===== config.mk =====
export PLATFORM = asap7
export DESIGN_NAME = sqrt_result_serializer
export DESIGN_NICKNAME = d
export VERILOG_FILES = /design/src/rtl/sqrt_result_serializer.sv
export SDC_FILE = /design/constraint.sdc
export NUM_CORES = 1
export LEC_CHECK = 0
export BUFFER_PORTS_ARGS = -buffer_cell BUFx2_ASAP7_75t_R
export CAP_MARGIN = 20
export CORE_ASPECT_RATIO = 1.75
export CORE_MARGIN = 2.5
export CORE_UTILIZATION = 40
export CORNER = TC
export DETAILED_ROUTE_END_ITERATION = 12
export GPL_ROUTABILITY_DRIVEN = 0
export GPL_TIMING_DRIVEN = 0
export MAX_ROUTING_LAYER = M5
export PLACE_DENSITY = 0.71
export RECOVER_POWER = 100
export SLEW_MARGIN = 20
export SYNTH_ARGS = -nofsm -noshare
export SYNTH_HDL_FRONTEND = slang
export SYNTH_SLANG_ARGS = --single-unit

===== constraint.sdc =====
# times in ps, capacitances in fF
create_clock -name clk -period 250 [get_ports clk]
set_clock_uncertainty 5 [all_clocks]
set_input_delay 25 -clock clk [delete_from_list [all_inputs] [get_ports clk]]
set_output_delay 25 -clock clk [all_outputs]
set_load 0.5 [all_outputs]

===== src/rtl/sqrt_result_serializer.sv =====
// Result serializer behind the integer square-root core: buffers up to two
// {rout, vout} results and streams each one as LSW-first words into a FIFO.
module sqrt_result_serializer #(
    parameter int unsigned DATAOUT = 48,
    parameter int unsigned VW      = 128,
    parameter int unsigned RW      = 129
) (
    input  logic               clk,
    input  logic               reset_n,
    input  logic [VW-1:0]      vout,
    input  logic [RW-1:0]      rout,
    input  logic               calcend,
    input  logic               full,
    output logic [DATAOUT-1:0] dataout,
    output logic               wren,
    output logic               busy,
    output logic               overflow
);

    localparam int unsigned EW    = VW + RW;
    localparam int unsigned WORDS = (EW + DATAOUT - 1) / DATAOUT;
    localparam int unsigned PW    = WORDS * DATAOUT;
    localparam int unsigned IW    = (WORDS > 1) ? $clog2(WORDS) : 1;
    localparam logic [IW-1:0] LastIdx = IW'(WORDS - 1);

    typedef enum logic {StIdle, StSend} state_e;

    state_e               state_q, state_d;
    logic [IW-1:0]        idx_q, idx_d;
    logic [DATAOUT-1:0]   dataout_q, dataout_d;
    logic                 wren_q, wren_d;
    logic                 overflow_q, overflow_d;
    logic                 wr_ptr_q, wr_ptr_d;
    logic                 rd_ptr_q, rd_ptr_d;
    logic [1:0]           count_q, count_d;
    logic                 push, pop;
    logic [EW-1:0]        entry_q [2];
    logic [WORDS-1:0][DATAOUT-1:0] head_words;

    // Head entry viewed as zero-padded words; vout sits in the low bits
    assign head_words = PW'(entry_q[rd_ptr_q]);

    // Next-state: word issue, buffer pop-before-push, drop detection
    always_comb begin
        state_d   = state_q;
        idx_d     = idx_q;
        dataout_d = dataout_q;
        wren_d    = 1'b0;
        pop       = 1'b0;
        unique case (state_q)
            StIdle: begin
                if (count_q != 2'd0) state_d = StSend;
            end
            StSend: begin
                if (!full) begin
                    dataout_d = head_words[idx_q];
                    wren_d    = 1'b1;
                    if (idx_q == LastIdx) begin
                        idx_d = '0;
                        pop   = 1'b1;
                    end else begin
                        idx_d = idx_q + IW'(1);
                    end
                end
            end
            default: state_d = StIdle;
        endcase

        // A pop on this edge frees a slot for a simultaneous capture
        push       = calcend && ((count_q != 2'd2) || pop);
        overflow_d = overflow_q | (calcend & ~push);
        wr_ptr_d   = wr_ptr_q ^ push;
        rd_ptr_d   = rd_ptr_q ^ pop;
        unique case ({push, pop})
            2'b10:   count_d = count_q + 2'd1;
            2'b01:   count_d = count_q - 2'd1;
            default: count_d = count_q;
        endcase

        // Chain straight into the next buffered result with no idle cycle
        if (pop && (count_d == 2'd0)) state_d = StIdle;
    end

    // Control and output registers
    always_ff @(posedge clk or negedge reset_n) begin
        if (!reset_n) begin
            state_q    <= StIdle;
            idx_q      <= '0;
            dataout_q  <= '0;
            wren_q     <= 1'b0;
            overflow_q <= 1'b0;
            wr_ptr_q   <= 1'b0;
            rd_ptr_q   <= 1'b0;
            count_q    <= 2'd0;
        end else begin
            state_q    <= state_d;
            idx_q      <= idx_d;
            dataout_q  <= dataout_d;
            wren_q     <= wren_d;
            overflow_q <= overflow_d;
            wr_ptr_q   <= wr_ptr_d;
            rd_ptr_q   <= rd_ptr_d;
            count_q    <= count_d;
        end
    end

    // Result storage; validity is tracked by count, so no reset needed
    always_ff @(posedge clk) begin
        if (push) entry_q[wr_ptr_q] <= {rout, vout};
    end

    assign dataout  = dataout_q;
    assign wren     = wren_q;
    assign overflow = overflow_q;
    assign busy     = (count_q != 2'd0) | wren_q;

endmodule


# Word-level counts from Yosys, hierarchy flattened
# Memories as Yosys holds them, arrays and structs flattened.
# Index checks and enable logic that the tools add are counted.
# totals
ff_bits	58
mem_bits_rw	514
input_bits	261
output_inout_bits	51
wordCells	44
memories	1
# classes
n_addsub	3
order_cmp	1
n_eq_ne	4
n_mux	14
n_bitwise	7
reduce_logical	6
# mem_list
memory	depth	word_bits	rd	rd_ports_with_merged_regs	write_ports	line	text
entry_q	2	257	1	0	1	37	logic [EW-1:0] entry_q [2];
# op_table
op	count
binary-select mux 48 bit (select 3 bit)	1
two-way mux 48 bit	1
two-way mux 1 bit	10
less-than comparator 3 x 4 -> 1 bit (second input constant)	1
case mux 2 bit (2 select lines)	1
adder 3 x 1 -> 3 bit (second input constant)	1
equality test 3 bit (second input constant)	1
two-way mux 3 bit	1
adder 2 x 1 -> 2 bit (second input constant)	1
equality test 2 x 1 -> 1 bit (second input constant)	1
equality test 2 bit (second input constant)	1
logical AND 1 bit	2
zero test 2 bit	1
inequality test 2 bit (second input constant)	1
NOT 1 bit	2
OR 1 bit	2
AND reduction 2 bit	1
nonzero test 2 bit	1
subtractor 2 x 1 -> 2 bit (second input constant)	1
bitwise XOR 1 bit	2
bitwise AND 1 bit	1
logical OR 1 bit	1

# Logic depth before layout (Yosys ltp)
# Gate-level depths: netlist of the first run.
# logic_depth
word_depth	11
ltp_mapped	9
ltp_nobuf	5

# Worst setup path before layout of the first run
# No wires, ideal clock.
# synth_path
path_kind	flip-flop to flip-flop
start	reg idx_q[0]
end	mem entry_q[0][100] (netlist name)
t_arrival_ps	260.9
required_time_ps	225.2
setup_slack_ps	-35.8
stages_incl_launch_ff	9
path_buffers	4
cell_sequence	DFFASRHQNx1 -> BUFx6f -> NOR3x2 -> AND3x2 -> OA211x2 -> BUFx6f -> BUFx3 -> BUFx3 -> AO21x1
# synth_between
elab_chain_cells	8
# synth_lines
element	line	text
start, declared	29	logic [IW-1:0] idx_q, idx_d;
start signal, assigned	97	idx_q <= idx_d;
equality test 3 bit	58	if (idx_q == LastIdx) begin
two-way mux 1 bit	58	
two-way mux 1 bit	55	if (!full) begin
two-way mux 1 bit	50	unique case (state_q)
logical OR 1 bit	70	push = calcend && ((count_q != 2'd2) || pop);
logical AND 1 bit	70	
two-way mux 1 bit	109	if (push) entry_q[wr_ptr_q] <= {rout, vout};
two-way mux 1 bit (not written as such)	109	
end, declared	37	
# Every way passes these cells.

# Worst setup path after layout of the first run
# layout_path
start	reg idx_q[0]
end	mem entry_q[0][152] (netlist name)
# The elaborated chain is that of the path after synthesis.

==> results_dict.tcl, run 1 <==
set metrics [dict create \
    final_cells 4633 \
    crit-reg2reg-capture "entry_q[0][152]$_DFFE_PP_" \
    mean_instance_size_in_the_synthesized_netlist_um2 0.136 \
    violations_in_the_final_reports "setup timing" \
    timing.critical_path.mode_cell "BUFx12f" \
    grt_pass1_vias 27300 \
    crit_path_setup_slack_layout_ps -72.1 \
    reg2reg_from "idx_q[0]$_DFFE_PN0P_" \
    route.detailed.drc 0 \
    total_leakage_power_uw 0.466 \
    max_cap_violations 0 \
    final-setup-viol-count 568 \
    synth_compound_gate_area_share_pct 21.7 \
    cts.root.buffer_cell "BUFx8" \
    fmax_mhz 3100 \
    first_pass_iters 4 \
    timing_max_transition_violations_final 0 \
    critPathArrivalTime_ps 403 \
    synthMostInstantiatedCell "AO21x1" \
    grt_overflow 0 \
    powerDensity_nw_per_um2 31900 \
    grt_start_max_net_pins 29 \
    clk-insertion-delay-late_ps 106 \
    yosysTopAreaCellShare_pct 40.4 \
    minimum_clock_period_ps 322 \
    cts.clk_slew.worst_paths_ps 23 \
    clkSinkCount 572 \
    use_m3_pct 23.2 \
    synthesis.instances 2730 \
    drt_iter0_drc 650 \
    holdWs_ps 4.68 \
    timing_worst_slew_pin_value_ps 117 \
    yosys_register_bits 572 \
    synthSimpleGateAreaFrac_pct 22.8 \
    detailed_place_hpwl_um 8700 \
    global_route.usage.m2_pct 22.0 \
    slew_headroom_pct 63.4 \
    clock_tree.buffer_depth 3 \
    library_cells_used_by_synthesis 30 \
    tritoncts "built" \
    wl_um 12500 \
    synth-seq-area-share_pct 46.3 \
    holdCritPathClass "input pin to flop" \
    synth_common_cells "520 x AO21x1, 517 x NOR2x1, 514 x DFFHQNx1" \
    outcome "finished with violations" \
    setup-tns-final_ps -34895 \
    first_pass_grt_wire_length_um 16800 \
    global_route.peak_usage_layer "M3" \
    start_kind "flop" \
    vias_per_cell 6.90 \
    core_rows 148 \
    area_growth_syn_to_layout_pct 41.9 \
    layout-drive-gt1-share_pct 47.8 \
    vertical_die_dimension_um 45.3 \
    critical_path_peak_fanout 7 \
    nFillCells 4686 \
    top_flip_flop_cell_by_instance_count_after_synthesis "DFFHQNx1" \
    synth-async-reset-ratio_pct 10.1 \
    worst-r2r-cell-count 9 \
    start_util_pct 40.5 \
    hold_viol_final 0 \
    die_width_um 28.0 \
    floorplan.core_area_um2 917 \
    htreeDepth 1 \
    crit_path_top_delay_cell "DFFASRHQNx1" \
    worst_ir_drop_vdd_mv 11.1 \
    detailroute.via_count 32000 \
    yosys.area_share.adder_pct 0 \
    post_synth_instance_area_um2 371 \
    ff2ff_setup_slack_ps -72 \
    total_power_uw 16800 \
    cp_cell_sequence "BUFx6f > NOR3x2 > AND3x4 > OA211x2 > BUFx12f > BUFx12f > BUFx12f > NOR2x1 > AO21x1" \
    pin_count 312 \
    timing.critical_path.required_ps 331 \
    worstSetupEndpoint "entry_q[0][152]$_DFFE_PP_" \
    criticalPathCategory "flop to flop" \
    port_buffers 311 \
    placed_cells_incl_taps 3396 \
    synth_xor_area_share_pct 0.173 \
    grt_setup_unrepaired "true" \
    final.period_utilization_pct 129 \
    fin_nets 4576 \
    m4_usage_pct 3.44 \
    number_of_buffers_inserted_during_clock_tree_synthesis 28 \
    die_area_um2 1270 \
    netlist.top_cell.by_area "DFFHQNx1" \
    pre_cts_worst_setup_slack_ps -92.5 \
    combinational_family_with_the_most_area_after_synthesis "simple AND/OR/NAND/NOR gates" \
    timing.critical_path.from "idx_q[0]$_DFFE_PN0P_" \
    detail-route-antenna-nets 0 \
    insertedDiodeCount 0 \
    yosys_warnings 1 \
    crit_path_max_incr_delay_ps 66 \
    cp_endpoint_kind "flop" \
    grt_util_all_layers_pct 14.0 \
    route.detailed.wl_per_inst_um 2.69 \
    post_synth_main_area_contributors "DFFHQNx1 40%, AO21x1 12%, NOR2x1 12%" \
]
==> per-stage QoR <==
step / util (%) / cell area (µm²)
2_1_floorplan: - / 375
3_3_place_gp: 44.3 / 406
3_5_place_dp: 44.4 / 407
4_1_cts: 52.9 / 485
5_1_grt: 57.5 / 527
6_report: 57.5 / 527
==> how the worst min path moves through the flow <==
stage               from  slack [ps]                        end  cells after the start
3_3_place_gp     vout[9]          46    entry_q[0][9]$_DFFE_PP_                      2
2_1_floorplan    reset_n          -1       count_q[0]$_DFF_PN0_                      0
6_report        vout[83]           5   entry_q[1][83]$_DFFE_PP_                      6
5_1_grt         vout[83]         0.4   entry_q[1][83]$_DFFE_PP_                      6
4_1_cts        vout[125]         -66  entry_q[1][125]$_DFFE_PP_                      2
3_5_place_dp     reset_n          28    dataout[31]$_DFFE_PN0P_                      1
==> where the power goes <==
part	leakage [µW]	switching, µW	total (µW)	internal, µW
clock network	0.0183	969	1920	950
logic	0.320	4050	8610	4560
registers	0.128	1090	6300	5210
total	0.466	6110	16800	10700
==> area by class of cell <==
type	count	area [µm²]	share of cell area, %
inverters	186	8.31	1.58
multi-input cells	1757	170	32.2
tie cells	58	2.54	0.481
clock inverters	10	1.20	0.227
plain buffers	212	37.2	7.06
well taps	296	8.63	1.64
repair buffers	1500	116	22.1
clock buffers	42	11.1	2.10
flip-flops and latches	572	172	32.6
==> critical path, delay by kind of cell (launching register included) <==
family,cells,cell delay [ps]
buf+inv,4,102
flops,1,66
compound gates,2,57
simple gates,3,54
==> metal layers <==
| layer | up-vias | wire (µm) |
|---|---|---|
| M7 | - | 0 |
| M6 | 0 | 0 |
| M5 | 0 | 379 |
| M4 | 210 | 1370 |
| M3 | 2039 | 6550 |
| M2 | 17500 | 4170 |
| M1 | 12200 | - |
==> repair_timing <==
item / in CTS / in global routing
setup buffers: 17 / 10
hold endpoints to repair: 579 / 225
pin swaps: 97 / 8
hold buffers: 698 / 415
gates cloned: 22 / 25
gates resized for setup: 277 / 164
setup endpoints to repair: 568 / 569
==> sequential cells by signal (all words and copies together), names as in the netlist <==
register,cells
overflow,1
dataout,48
count_q,2
state_q,1
wr_ptr_q,1
rd_ptr_q,1
entry_q,514
wren,1
idx_q,3
==> cell families after synthesis <==
family          after synthesis
flops                       572
buf+inv                     400
xor+xnor                      4
compound gates              798
simple gates                955
other cells                   1
==> cell usage in the layout (no fill, tap or decap), drive strengths merged, types with 4 or more instances in the layout <==
cell       instances
AND2               7
OR4               31
OA22              16
DFFHQN           514
AND4              31
AO33              33
BUF             1754
OA211            128
NOR2             517
TIEHI             58
AND3               7
AO21             520
NAND2            323
AO221             48
OR2               33
OR3                4
XNOR2              4
OAI21             34
INV              195
DFFASRHQN         58
OA21              18
Note: power is estimated with default switching activity, not from simulation.
==> inputs of run 2 (changes only) <==
--- a/config.mk
+++ b/config.mk
@@ -9,13 +9,13 @@
 export CAP_MARGIN = 20
 export CORE_ASPECT_RATIO = 1.75
 export CORE_MARGIN = 2.5
-export CORE_UTILIZATION = 40
+export CORE_UTILIZATION = 54
 export CORNER = TC
 export DETAILED_ROUTE_END_ITERATION = 12
 export GPL_ROUTABILITY_DRIVEN = 0
 export GPL_TIMING_DRIVEN = 0
 export MAX_ROUTING_LAYER = M5
-export PLACE_DENSITY = 0.71
+export PLACE_DENSITY = 0.88
 export RECOVER_POWER = 100
 export SLEW_MARGIN = 20
 export SYNTH_ARGS = -nofsm -noshare
==> run 2 against run 1 <==
  * Die area fell by 22%
  * Worst setup slack worse by 7.2 ps
  * Highest routed layer unchanged
  * Final cell count down 1.5%
  * Cell area grew 2.1%
  * The run still ends with setup timing unresolved
  * Critical path depth down 1
  * Utilization increased by 22 points
  * Sequential cell count did not move
  * Register-to-register slack worse by 7 ps
  * Critical endpoint is now entry_q[1][157]$_DFFE_PP_
  * Non-clock buffer count down 28
  * Combinational power grew 11%
  * Critical path type unchanged
  * Power up 7.2%
  * Worst hold slack got worse by 4.2 ps
==> results_dict.tcl, run 2 (synthesis results as in run 1) <==
set metrics [dict create \
    cts.clk_slew.worst_paths_ps 26 \
    postPlaceCellArea_um2 406 \
    clock_tree.buffer_depth 3 \
    clk-insertion-delay-late_ps 110 \
    grt_start_max_net_pins 29 \
    drt_iter0_drc 1073 \
    cts.root.buffer_cell "BUFx8" \
    final-setup-viol-count 566 \
    m3_wirelength_um 7890 \
    htreeDepth 1 \
    port_buffers 311 \
    fin_nets 4548 \
    commonest_cells_after_routing_fill_and_taps_aside "1,388 x BUFx2, 520 x AO21x1, 514 x DFFHQNx1, 365 x NOR2x1, 313 x NAND2x1" \
    vertical_die_dimension_um 39.7 \
    m4_wirelength_um 2120 \
    swShare_pct 38.0 \
    grt_util_all_layers_pct 19.1 \
    area_growth_syn_to_layout_pct 44.9 \
    slew_headroom_pct 66.7 \
    pwr-share-comb_pct 53.0 \
    timing.critical_path.buf_inv 3 \
    max_cap_violations 0 \
    critical_path.top_delay_family "buffers and inverters" \
    critPathArrivalTime_ps 412 \
    fmax_mhz 3040 \
    worst_ir_drop_vdd_mv 12.9 \
    timing.critical_path.required_ps 332 \
    registers.top_by_ff_count "entry_q" \
    crit_path_max_incr_delay_ps 76 \
    timing_max_transition_violations_final 0 \
    route.top_layer_used "M5" \
    minimum_clock_period_ps 329 \
    number_of_buffers_inserted_during_clock_tree_synthesis 28 \
    grt_setup_unrepaired "true" \
    total_power_uw 18000 \
    final.period_utilization_pct 132 \
    first_pass_iters 6 \
    total_leakage_power_uw 0.488 \
    power_switching_uw 6850 \
    ff2ff_setup_slack_ps -79 \
    route.detailed.drc 0 \
    wl_um 14900 \
    violations_in_the_final_reports "setup timing" \
    vias_per_cell 7.89 \
    pwr-share-seq_pct 36.0 \
    detailroute.via_count 36000 \
    die_width_um 24.8 \
    criticalPathCategory "flop to flop" \
    core_rows 127 \
    start_util_pct 54.8 \
    cp_cell_sequence "NOR3x2 > AND3x4 > OA211x2 > BUFx12f > BUFx12f > BUFx12f > NOR2x1 > AO21x1" \
    crit_path_setup_slack_layout_ps -79.3 \
    first_pass_grt_wire_length_um 17900 \
    insertedDiodeCount 0 \
    largest_register_ffs 514 \
    route.layer.m2.wl_um 3740 \
    stdcell_area_um2 538 \
    pin_count 312 \
    cp_endpoint_kind "flop" \
    holdCritPathClass "input pin to flop" \
    clkSinkCount 572 \
    timing_worst_slew_pin_value_ps 106 \
    powerDensity_nw_per_um2 33500 \
    detail-route-antenna-nets 0 \
    grt_pass1_vias 29600 \
    layout.cells.most_common "BUFx2" \
    route.detailed.wl_per_inst_um 3.27 \
    critical_path_peak_fanout 10 \
    detailed_place_hpwl_um 7990 \
    hold_viol_final 0 \
    tritoncts "built" \
    setup-tns-final_ps -32186 \
    power_report.internal_total_uw 11200 \
    layout-drive-gt1-share_pct 49.8 \
    die_area_um2 985 \
    timing.critical_path.mode_cell "BUFx12f" \
    floorplan.core_area_um2 678 \
    grt_overflow 0 \
    clock_power_share_pct 11.0 \
    outcome "finished with violations" \
    start_kind "flop" \
    crit_path_top_delay_cell "DFFASRHQNx1" \
]
==> run 2: cell types whose count changed in the layout (fill, tap and decap cells not counted), moves of 3 or more <==
cell,previous run,this run
INVx6,0,3
BUFx4f,45,32
BUFx2,1456,1388
BUFx6f,61,76
NOR2x2,54,152
NOR2x1,463,365
BUFx3,40,36
BUFx12f,115,155
==> run 2: final timing paths <==
path                                                  end  cells past startpoint                from
max in group asynchronous          dataout[4]$_DFFE_PN0P_                      8             reset_n
worst min register to register         overflow$_DFF_PN0_                      1  overflow$_DFF_PN0_
worst max register to register  entry_q[1][157]$_DFFE_PP_                      8   state_q$_DFF_PN0_
worst max-delay path            entry_q[1][157]$_DFFE_PP_                      8   state_q$_DFF_PN0_
min in group asynchronous         dataout[30]$_DFFE_PN0P_                      7             reset_n
worst min-delay path             entry_q[0][82]$_DFFE_PP_                      6            vout[82]
==> run 2: layout make-up <==
type | count | area, µm²
plain buffers | 205 | 38.7
clock inverters | 9 | 1.33
tie cells | 58 | 2.54
clock buffers | 43 | 11.5
flip-flops and latches | 572 | 172
well taps | 254 | 7.41
multi-input cells | 1757 | 176
repair buffers | 1479 | 121
fillers | 2325 | 140
inverters | 186 | 8.28
==> run 2: per-stage QoR <==
stage,setup WS (ps),cells,utilization [%],hold slack [ps]
after floorplan,-30.9,2787,-,-1.16
after detailed placement,-80.9,3354,59.9,32.0
after global routing,-79.6,4563,79.4,-0.587
after global placement,-78.4,3352,59.8,46.2
after CTS,-54.5,4168,73.4,-63.1
final,-79.3,4563,79.4,0.449
==> run 2: worst min-delay path, cell delays in order <==
cell and delay, ps:
BUFx2 15, BUFx2 17, BUFx2 18, BUFx2 17, BUFx2 19, AO21x1 21
==> run 2: what timing repair did <==
action	CTS	global route
resized for setup	470	218
endpoints found under the setup margin	568	568
setup buffers	20	21
hold endpoints to repair	579	206
cloned	46	29
hold buffers	696	354
pin swaps	59	52
==> run 2: power groups by stage <==
stage / combinational [µW] / sequential [µW] / clock (µW)
after floorplan: 5770 / 6250 / 0
after global placement: 6920 / 6320 / 0
after detailed placement: 6990 / 6340 / 0
after CTS: 8370 / 6300 / 1930
after global routing: 9690 / 6530 / 2030
final: 9560 / 6500 / 1990
==> run 2: per-layer routing <==
metal | up-vias | track usage (%)
M7 | - | -
M6 | 0 | -
M5 | 0 | 6.43
M4 | 770 | 4.15
M3 | 4416 | 33.0
M2 | 18700 | 27.4
M1 | 12100 | -
==> inputs of run 3 (changes only) <==
--- a/config.mk
+++ b/config.mk
@@ -9,13 +9,13 @@
 export CAP_MARGIN = 20
 export CORE_ASPECT_RATIO = 1.75
 export CORE_MARGIN = 2.5
-export CORE_UTILIZATION = 54
+export CORE_UTILIZATION = 35
 export CORNER = TC
 export DETAILED_ROUTE_END_ITERATION = 12
 export GPL_ROUTABILITY_DRIVEN = 0
 export GPL_TIMING_DRIVEN = 0
 export MAX_ROUTING_LAYER = M5
-export PLACE_DENSITY = 0.88
+export PLACE_DENSITY = 0.65
 export RECOVER_POWER = 100
 export SLEW_MARGIN = 20
 export SYNTH_ARGS = -nofsm -noshare
==> run 3 against run 2 <==
  * The run still ends with setup timing unresolved
  * Final cell count fell by 1.8%
  * Non-clock buffer count fell by 145
  * Clock power rose by 19%
  * Global-route usage fell by 6.3 points
  * Die area rose by 45%
  * Sequential power fell by 3.4%
  * Utilization fell by 30 points
  * Worst setup slack improved by 14 ps
  * Critical path depth rose by 2
  * Fmax rose by 4.6%
  * Largest power group unchanged
==> results_dict.tcl, run 3 (synthesis results as in run 1) <==
set metrics [dict create \
    start_kind "flop" \
    vertical_die_dimension_um 48.1 \
    minimum_clock_period_ps 315 \
    crit_path_setup_slack_layout_ps -64.9 \
    timing.critical_path.buf_inv 5 \
    timing.critical_path.required_ps 322 \
    m3_wirelength_um 6480 \
    pwr-share-comb_pct 49.6 \
    core_rows 158 \
    holdCritPathClass "input pin to flop" \
    holdWs_ps 3.18 \
    postPlaceCellArea_um2 408 \
    finish.utilization_pct 49.5 \
    tritoncts "built" \
    start_util_pct 35.4 \
    floorplan.core_area_um2 1050 \
    critical_path_peak_fanout 6 \
    cp_cell_sequence "BUFx6f > NOR3x2 > AND3x4 > OA211x2 > BUFx12f > BUFx12f > BUFx12f > BUFx12f > NOR2x1 > AO21x1" \
    grt_pass1_vias 27000 \
    critPathArrivalTime_ps 387 \
    die_width_um 29.6 \
    layout.cells.most_common "BUFx2" \
    htreeDepth 1 \
    final.period_utilization_pct 126 \
    crit_path_top_delay_cell "DFFASRHQNx1" \
    clkSinkCount 572 \
    commonest_cells_after_routing_fill_and_taps_aside "1,280 x BUFx2, 520 x AO21x1, 514 x DFFHQNx1, 470 x NOR2x1, 319 x NAND2x1" \
    total_power_uw 17200 \
    die_area_um2 1420 \
    timing_worst_slew_pin_value_ps 120 \
    worst_ir_drop_vdd_mv 11.2 \
    power_switching_uw 6100 \
    first_pass_iters 6 \
    final-setup-viol-count 568 \
    detailed_place_hpwl_um 9110 \
    max_cap_violations 0 \
    stdcell_area_um2 519 \
    timing_max_transition_violations_final 0 \
    route.layer.m2.wl_um 4400 \
    outcome "finished with violations" \
    detail-route-antenna-nets 0 \
    hold_viol_final 0 \
    first_pass_grt_wire_length_um 17000 \
    port_buffers 311 \
    clock_tree.buffer_depth 3 \
    detailroute.via_count 30800 \
    crit_path_max_incr_delay_ps 59 \
    layout-drive-gt1-share_pct 45.4 \
    m4_wirelength_um 1290 \
    grt_overflow 0 \
    timing.critical_path.mode_cell "BUFx12f" \
    number_of_buffers_inserted_during_clock_tree_synthesis 29 \
    insertedDiodeCount 0 \
    route.detailed.drc 0 \
    pwr-share-seq_pct 36.6 \
    route.detailed.wl_per_inst_um 2.82 \
    clk-insertion-delay-late_ps 93 \
    clock_power_share_pct 13.8 \
    cp_endpoint_kind "flop" \
    wl_um 12600 \
    vias_per_cell 6.87 \
    fmax_mhz 3180 \
    violations_in_the_final_reports "setup timing" \
    area_growth_syn_to_layout_pct 39.7 \
    grt_start_max_net_pins 28 \
    largest_register_ffs 514 \
    grt_setup_unrepaired "true" \
    cts.root.buffer_cell "BUFx16f" \
    setup-tns-final_ps -28816 \
    slew_headroom_pct 62.5 \
    cts.clk_slew.worst_paths_ps 19 \
    registers.top_by_ff_count "entry_q" \
    grt_util_all_layers_pct 12.9 \
    critical_path.top_delay_family "buffers and inverters" \
    criticalPathCategory "flop to flop" \
    drt_iter0_drc 664 \
    swShare_pct 35.5 \
    fin_nets 4404 \
    power_report.internal_total_uw 11100 \
    pin_count 312 \
    powerDensity_nw_per_um2 33100 \
    total_leakage_power_uw 0.463 \
]
-- run 3: cell count changes in the layout (fill, tap and decap cells not counted), moves of 6 or more --
cell,previous run,this run
NAND2x1,313,319
NAND2x2,10,4
BUFx2,1388,1280
BUFx12f,155,118
BUFx24,2,29
BUFx3,36,51
NOR2x1,365,470
BUFx6f,76,56
BUFx16f,26,3
NOR2x2,152,47
-- run 3: area by class of cell --
class	instances	area, µm²
buffer	208	35.2
clock buffer	38	14.5
clock inverter	16	2.01
fill	5457	529
inverter	186	8.31
multi-input combinational	1757	169
sequential	572	172
tap	316	9.21
tie	58	2.54
timing repair buffer	1331	106
-- run 3: what timing repair did --
action                                 4_1_cts  5_1_grt
setup endpoints to repair                  568      568
endpoints found under the hold margin      564      188
hold buffers                               702      237
setup buffers                               15       20
gates resized for setup                    240      194
gates cloned                                16       31
pin swaps                                   57       52
-- run 3: final timing paths --
check                                startpoint                   endpoint  slack (ps)  depth (start not counted)
setup / recovery           idx_q[0]$_DFFE_PN0P_  entry_q[1][180]$_DFFE_PP_         -65                         10
hold / removal                         rout[21]  entry_q[0][149]$_DFFE_PP_           3                          5
setup reg to reg           idx_q[0]$_DFFE_PN0P_  entry_q[1][180]$_DFFE_PP_         -65                         10
hold reg to reg              overflow$_DFF_PN0_         overflow$_DFF_PN0_          61                          1
max in group asynchronous               reset_n       idx_q[2]$_DFFE_PN0P_          70                          9
min in group asynchronous               reset_n    dataout[26]$_DFFE_PN0P_          20                          7
-- run 3: routing by layer --
metal / track usage (%) / part of all wire (%)
M6: - / 0
M2: 20.6 / 35
M4: 3.18 / 10
M3: 21.2 / 51
M5: 2.87 / 3.7
M7: - / 0
-- run 3: metrics by stage --
step           cells  worst slack (ps)
6_report        4482             -64.9
5_1_grt         4482             -73.6
4_1_cts         4202             -60.4
3_5_place_dp    3416             -92.9
3_3_place_gp    3414             -93.1
2_1_floorplan   2787             -30.9
-- run 3: worst min-delay path, cell delays in order --
cell and delay, ps:
BUFx2 15, BUFx2 17, BUFx2 17, BUFx2 18, AO21x1 20
-- run 3: power groups by stage --
stage	clock network, µW	registers [µW]	logic (µW)
after floorplan	0	6250	5770
after global placement	0	6340	7100
after detailed placement	0	6340	7130
after CTS	2360	6250	7920
after global routing	2440	6360	8820
final	2360	6280	8510
